--- src/rtl/mips_trace_pkg.sv ---
// Shared definitions for the MIPS commit trace recorder.
//  - evt_code_e   : record class codes, also the fixed classification priority
//                   (lower code wins when several events retire in one cycle)
//  - trace_state_e: capture state machine encodings
//  - record layout: {code, reg, data, pc} with pc in the least significant bits
package mips_trace_pkg;

  localparam int CODE_W = 2;
  localparam int REG_W  = 5;

  typedef enum logic [1:0] {
    EVT_REGWR  = 2'd0,
    EVT_STORE  = 2'd1,
    EVT_BRANCH = 2'd2,
    EVT_JUMP   = 2'd3
  } evt_code_e;

  typedef enum logic [1:0] {
    ST_IDLE   = 2'd0,
    ST_ARMED  = 2'd1,
    ST_POST   = 2'd2,
    ST_FROZEN = 2'd3
  } trace_state_e;

  // Field offsets inside a record, counted from bit 0.
  function automatic int pc_lsb();
    return 0;
  endfunction

  function automatic int data_lsb(input int pc_w);
    return pc_w;
  endfunction

  function automatic int reg_lsb(input int data_w, input int pc_w);
    return data_w + pc_w;
  endfunction

  function automatic int code_lsb(input int data_w, input int pc_w);
    return REG_W + data_w + pc_w;
  endfunction

  function automatic int rec_width(input int data_w, input int pc_w);
    return CODE_W + REG_W + data_w + pc_w;
  endfunction

endpackage

--- src/rtl/trace_sat_counter.sv ---
// Saturating event counter used for the per-class and drop statistics.
// Ports:
//   Clk, Reset : clock, synchronous active-low reset
//   inc        : count one event this cycle
//   clr        : synchronous clear, wins over inc
//   count      : current value, sticks at all-ones
module trace_sat_counter #(
  parameter int CNT_W = 16
) (
  input  logic             Clk,
  input  logic             Reset,
  input  logic             inc,
  input  logic             clr,
  output logic [CNT_W-1:0] count
);

  logic [CNT_W-1:0] count_q, count_d;

  always_comb begin
    count_d = count_q;
    if (clr) begin
      count_d = '0;
    end else if (inc && (count_q != '1)) begin
      count_d = count_q + CNT_W'(1);
    end
  end

  always_ff @(posedge Clk) begin
    if (!Reset) begin
      count_q <= '0;
    end else begin
      count_q <= count_d;
    end
  end

  assign count = count_q;

endmodule

--- src/rtl/commit_trace_buffer.sv ---
// Retirement-event recorder for the 5-stage MIPS pipeline.
// Each cycle the WB/MEM/ID commit taps are reduced to at most one record,
// which is pushed into a DEPTH-entry circular buffer while capture is armed.
// A PC-match trigger starts a post-trigger window after which capture freezes.
// Ports:
//   Clk, Reset          : clock, synchronous active-low reset
//   En, Clear           : arm capture / clear everything back to idle
//   WB_*, MEM_*, ID_*   : pipeline commit taps; PC is logged with every record
//   TrigEn/TrigPC       : PC-match trigger; PostCnt records follow the trigger
//   Rd_Valid/Rd_Ready   : head-of-buffer read handshake, Rd_Data is the head
//   Count               : occupied entries
//   Cnt_Evt, Cnt_Drop   : {jump,branch,store,regwr} and drop counters
//   Frozen              : capture has stopped after the trigger window
module commit_trace_buffer
  import mips_trace_pkg::*;
#(
  parameter int DEPTH     = 16,
  parameter int DATA_W    = 32,
  parameter int PC_W      = 32,
  parameter int CNT_W     = 16,
  parameter int WRAP_MODE = 0
) (
  input  logic                              Clk,
  input  logic                              Reset,
  input  logic                              En,
  input  logic                              Clear,
  input  logic                              WB_RegWrite,
  input  logic [4:0]                        WB_WriteReg,
  input  logic [DATA_W-1:0]                 WB_WriteData,
  input  logic                              MEM_MemWrite,
  input  logic                              ID_BranchTaken,
  input  logic                              ID_DoJump,
  input  logic [PC_W-1:0]                   PC,
  input  logic                              TrigEn,
  input  logic [PC_W-1:0]                   TrigPC,
  input  logic [$clog2(DEPTH):0]            PostCnt,
  output logic                              Rd_Valid,
  input  logic                              Rd_Ready,
  output logic [2+5+DATA_W+PC_W-1:0]        Rd_Data,
  output logic [$clog2(DEPTH):0]            Count,
  output logic [4*CNT_W-1:0]                Cnt_Evt,
  output logic [CNT_W-1:0]                  Cnt_Drop,
  output logic                              Frozen
);

  localparam int PTR_W = $clog2(DEPTH);
  localparam int REC_W = rec_width(DATA_W, PC_W);
  localparam logic [PTR_W:0]   FULL_COUNT = (PTR_W+1)'(DEPTH);
  localparam logic [PTR_W:0]   CNT_ONE    = (PTR_W+1)'(1);
  localparam logic [PTR_W-1:0] PTR_ONE    = PTR_W'(1);

  trace_state_e     state_q, state_d;
  logic [PTR_W-1:0] wr_ptr_q, wr_ptr_d, rd_ptr_q, rd_ptr_d;
  logic [PTR_W:0]   count_q, count_d, remain_q, remain_d;
  logic             frozen_q, frozen_d;
  logic [REC_W-1:0] mem_q [DEPTH];
  logic [REC_W-1:0] mem_d [DEPTH];

  evt_code_e        evt_code;
  logic [4:0]       evt_reg;
  logic [DATA_W-1:0] evt_data;
  logic             evt_any;
  logic [REC_W-1:0] rec_data;
  logic             capturing, record, pop, full, overwrite, drop, push;

  // Fixed-priority reduction of the commit taps; reg/data only mean
  // something for register writes and are zeroed for the other classes.
  always_comb begin
    evt_code = EVT_JUMP;
    evt_reg  = '0;
    evt_data = '0;
    evt_any  = 1'b1;
    if (WB_RegWrite) begin
      evt_code = EVT_REGWR;
      evt_reg  = WB_WriteReg;
      evt_data = WB_WriteData;
    end else if (MEM_MemWrite) begin
      evt_code = EVT_STORE;
    end else if (ID_BranchTaken) begin
      evt_code = EVT_BRANCH;
    end else if (ID_DoJump) begin
      evt_code = EVT_JUMP;
    end else begin
      evt_any = 1'b0;
    end
  end

  assign rec_data  = {evt_code, evt_reg, evt_data, PC};
  assign capturing = (state_q == ST_ARMED) || (state_q == ST_POST);
  assign record    = capturing && evt_any;
  assign Rd_Valid  = (count_q != '0);
  assign pop       = Rd_Valid && Rd_Ready;
  assign full      = (count_q == FULL_COUNT);
  // A same-cycle pop makes room, so only a push without pop into a full
  // buffer is lost (stop mode) or evicts the oldest entry (wrap mode).
  assign drop      = record && full && !pop;
  assign overwrite = drop && (WRAP_MODE != 0);
  assign push      = record && (!full || pop || overwrite);

  always_comb begin
    state_d  = state_q;
    remain_d = remain_q;
    wr_ptr_d = wr_ptr_q;
    rd_ptr_d = rd_ptr_q;
    count_d  = count_q;
    mem_d    = mem_q;
    if (Clear) begin
      state_d  = ST_IDLE;
      remain_d = '0;
      wr_ptr_d = '0;
      rd_ptr_d = '0;
      count_d  = '0;
    end else begin
      case (state_q)
        ST_IDLE: begin
          if (En) state_d = ST_ARMED;
        end
        ST_ARMED: begin
          if (record && TrigEn && (PC == TrigPC)) begin
            if (PostCnt == '0) begin
              state_d = ST_FROZEN;
            end else begin
              state_d  = ST_POST;
              remain_d = PostCnt;
            end
          end
        end
        ST_POST: begin
          // Dropped records still consume the post-trigger window.
          if (record) begin
            remain_d = remain_q - CNT_ONE;
            if (remain_q == CNT_ONE) state_d = ST_FROZEN;
          end
        end
        default: begin
        end
      endcase
      if (push) begin
        mem_d[wr_ptr_q] = rec_data;
        wr_ptr_d        = wr_ptr_q + PTR_ONE;
      end
      if (pop || overwrite) rd_ptr_d = rd_ptr_q + PTR_ONE;
      if (push && !pop && !overwrite) begin
        count_d = count_q + CNT_ONE;
      end else if (pop && !push) begin
        count_d = count_q - CNT_ONE;
      end
    end
    frozen_d = (state_d == ST_FROZEN);
  end

  always_ff @(posedge Clk) begin
    if (!Reset) begin
      state_q  <= ST_IDLE;
      remain_q <= '0;
      wr_ptr_q <= '0;
      rd_ptr_q <= '0;
      count_q  <= '0;
      frozen_q <= 1'b0;
    end else begin
      state_q  <= state_d;
      remain_q <= remain_d;
      wr_ptr_q <= wr_ptr_d;
      rd_ptr_q <= rd_ptr_d;
      count_q  <= count_d;
      frozen_q <= frozen_d;
    end
  end

  // Storage needs no reset: the read port is gated by Rd_Valid.
  always_ff @(posedge Clk) begin
    mem_q <= mem_d;
  end

  assign Rd_Data = Rd_Valid ? mem_q[rd_ptr_q] : '0;
  assign Count   = count_q;
  assign Frozen  = frozen_q;

  // One counter per class, packed {jump,branch,store,regwr} by code.
  for (genvar i = 0; i < 4; i++) begin : g_evt
    trace_sat_counter #(.CNT_W(CNT_W)) u_cnt (
      .Clk   (Clk),
      .Reset (Reset),
      .inc   (record && (evt_code == evt_code_e'(i))),
      .clr   (Clear),
      .count (Cnt_Evt[i*CNT_W +: CNT_W])
    );
  end

  trace_sat_counter #(.CNT_W(CNT_W)) u_cnt_drop (
    .Clk   (Clk),
    .Reset (Reset),
    .inc   (drop),
    .clr   (Clear),
    .count (Cnt_Drop)
  );

endmodule

--- config.mk ---
export PLATFORM = ihp-sg13g2
export DESIGN_NAME = commit_trace_buffer
export DESIGN_NICKNAME = d
export VERILOG_FILES = /design/src/rtl/mips_trace_pkg.sv /design/src/rtl/trace_sat_counter.sv /design/src/rtl/commit_trace_buffer.sv
export SDC_FILE = /design/constraint.sdc
export NUM_CORES = 2
export LEC_CHECK = 0
export BUFFER_PORTS_ARGS = -buffer_cell sg13g2_buf_2
export CAP_MARGIN = 0
export CORE_ASPECT_RATIO = 1.5
export CORE_MARGIN = 20
export CORE_UTILIZATION = 50
export DETAILED_ROUTE_END_ITERATION = 12
export PLACE_DENSITY = 0.69
export SYNTH_ARGS = -nofsm -noshare
export SYNTH_HDL_FRONTEND = slang
export SYNTH_HIERARCHICAL = 1
export SYNTH_SLANG_ARGS = --single-unit
--- constraint.sdc ---
create_clock -name Clk -period 5.8 [get_ports Clk]
set_input_delay 1.16 -clock Clk [delete_from_list [all_inputs] [get_ports Clk]]
set_output_delay 1.16 -clock Clk [all_outputs]
set_load 0.02 [all_outputs]
==> run metrics <==
syn_area_per_cell=24.0 um2; CTS tree=built; proportion of synthesized area in mux cells=0.214; flops & latches, synth=1237; Yosys warning total=8; WL final=208000 um; Worst path max stage delay=0.43 ns; hold crit path type=flop to flop; CP Class=flop to primary output; combinational power share=0.035; post-synthesis compound-gate area fraction=0.0612; Worst Skew=0.0150 ns; P_sw=between 0.003 and 0.004 W; share of cells above drive strength 1=0.0809; slowest CP cell=buf_1; die footprint=257000 um2; setup TNS=0 ns; synthesized area=roughly 110000 um2; max-slew violation count=0; Clk pwr share=0.386; cells after synthesis=4535; crit path time final=around 3.8 ns; # clock sinks=1237; final worst-path cycle share=0.663; n_diodes=0; Clock transition at path regs=~0.02 ns; Port Buffer Count=273; Leak=6440 nW; Final Setup Violations=0; post_cts resized=0; Slew @ Worst Pin=between 0.7 and 0.8 ns; antenna violations before repair=0; starting density of the core=0.504; area growth from synthesis to layout=15.5%; f_max=approximately 260 MHz; vias per cell=between 6 and 7; CP required=4.64 ns; total grt overflow=0; RSZ-0062 raised after global routing=no; hold buffers post-CTS=0; # Post-CTS Setup Buffers=0; Worst setup EP type=primary output; Slew HR=0.706; sequential power share=0.579; vias=38300; CTS Buf Count=just over 200; post-synthesis xor/xnor area fraction=0.00667; Switching Share=0.149; critical-path maximum fanout=8; Tap Count=0; Worst Setup Start Kind=flop; failing checks=max-fanout violations; Critical Path Most Common Cell=buf_2; Top Ports=about 270; DRC=0; total global-route track usage=0.103; Initial DRC Count=1995; Cell variety after synth=35; die width=around 420 um; Peak VDD IR=0.00436 V; largest family of logic cells by synthesized area=multiplexers; Top FF cell, synth=dfrbpq_1; H-tree depth=5; ANT nets after route=0; largest net degree at the start of global routing=17; PwrDens=162 nW/um2; clock root buffer=buf_16; Post-DP HPWL=160000 um; Int Power=0.0173 W; RePlAce Congestion=0.510; max_cap viols=0; outcome=complete, but fails checks; clk buf depth=4; core box area=approximately 220000 um2; post-synthesis sequential area ratio=0.557; number of max-fanout violations in the final report=1; area share of the leading cell type in the synthesized netlist=0.557; die height=611 um; Synth area leaders=dfrbpq_1 (56%), mux4_1 (12%), mux2_1 (8.9%); vias in the first global route=39900; Cell Chain, Critical Path=buf_2 -> buf_2 -> buf_1 -> buf_1 -> mux4_1 -> mux4_1 -> and2_1 -> buf_2; final hold vios=0; detailed-router iteration count before antenna repair=5; simple-gate share of the synthesized area=0.0842; Clk Latency, worst-skew pair=0.43 ns; global-route wire length before repair=308000 um; routed len/inst=around 33 um; row count=150; CP arrival=2.69 ns; worst hold slack=0.279 ns; fin nets=6441; Yosys top cell by area=dfrbpq_1
[final timing paths]
| check | startpoint | slack, ns | to | cells past startpoint |
|---|---|---|---|---|
| hold / removal | mem_q[690] | 0.28 | mem_q[690] | 2 |
| hold reg to reg | mem_q[690] | 0.28 | mem_q[690] | 2 |
| setup / recovery | rd_ptr_q[0] | 1.95 | Rd_Data[30] | 8 |
| setup reg to reg | state_q[1] | 3.00 | g_evt[3].u_cnt/count[10] | 8 |
[state kept, by name (all words and copies together) (netlist names)]
register / flops
Frozen: 1
mem_q: 1136
Count: 5
u_cnt_drop/count: 16
g_evt.u_cnt/count: 64
state_q: 2
rd_ptr_q: 4
wr_ptr_q: 4
remain_q: 5
[per-layer routing]
metal / vias to the layer above / global-route usage / routed length (um)
Metal3: 583 / 0.156 / 86700
Metal4: 0 / 0.000762 / 4340
Metal1: 19800 / - / -
Metal2: 17900 / 0.264 / 117000
Metal5: - / 0 / 0
[cells by family after synthesis]
| kind of cell | count (synthesis) |
|---|---|
| simple gates | 1112 |
| xor+xnor | 50 |
| mux | 890 |
| compound gates | 731 |
| flops | 1237 |
| buf+inv | 509 |
| other cells | 6 |
[placed cells by master (no fill, tap or decap), drive strengths merged, types with 62 or more instances in the layout]
cell,instances
a21oi,76
and2,103
buf,1053
dfrbpq,1237
mux2,535
mux4,355
nand2,692
nand3,62
nor2,67
o21ai,651
tiehi,1237
[critical path, delay by kind of cell (launching register included)]
kind,cells,cell delay (ns)
multiplexers,2,0.58
buffers and inverters,5,1.29
AND/OR/NAND/NOR,1,0.09
flip-flops,1,0.30
[cell usage after synthesis, types with 6 or more instances]
cell type,count
a21oi_1,76
buf_2,42
nand4_1,25
buf_4,54
nor4_2,12
nand2b_1,25
mux4_1,355
nor4_1,17
nor3_1,28
nor3_2,10
tiehi,6
and2_1,103
or3_1,17
inv_1,19
nand2_1,692
buf_1,231
buf_8,91
nor2_1,66
dfrbpq_1,1237
or2_1,17
nand3_1,62
nor2b_1,17
buf_16,72
xnor2_1,19
mux2_1,535
o21ai_1,651
and3_1,11
xor2_1,31
[power groups by stage]
stage	Sequential [W]	Clock (W)	Combinational (W)
5_1_grt	0.0118	0.00822	0.000778
3_3_place_gp	0.0119	0	0.000694
2_1_floorplan	0.0119	0	0.000502
6_report	0.0118	0.00786	0.000704
4_1_cts	0.0118	0.00791	0.000700
3_5_place_dp	0.0119	0	0.000695
[metrics by stage]
| step | power, W | worst slack [ns] | utilization | cell area (um2) | instances |
|---|---|---|---|---|---|
| 2_1_floorplan | 0.0124 | 3.07 | - | 118000 | 5766 |
| 3_3_place_gp | 0.0126 | 2.34 | 0.538 | 116000 | 6119 |
| 3_5_place_dp | 0.0126 | 2.27 | 0.538 | 116000 | 6119 |
| 4_1_cts | 0.0204 | 1.83 | 0.582 | 126000 | 6329 |
| 5_1_grt | 0.0208 | 1.71 | 0.582 | 126000 | 6329 |
| 6_report | 0.0203 | 1.95 | 0.582 | 126000 | 6329 |
[layout make-up]
| class | instances | area [um2] |
|---|---|---|
| fill | 10700 | 90200 |
| sequential | 1237 | 60600 |
| multi-input combinational | 2783 | 39800 |
| clock buffer | 210 | 9500 |
| tie | 1237 | 8980 |
| timing repair buffer | 843 | 6620 |
| inverter | 19 | 103 |
Power figures use the tool's default switching activity.
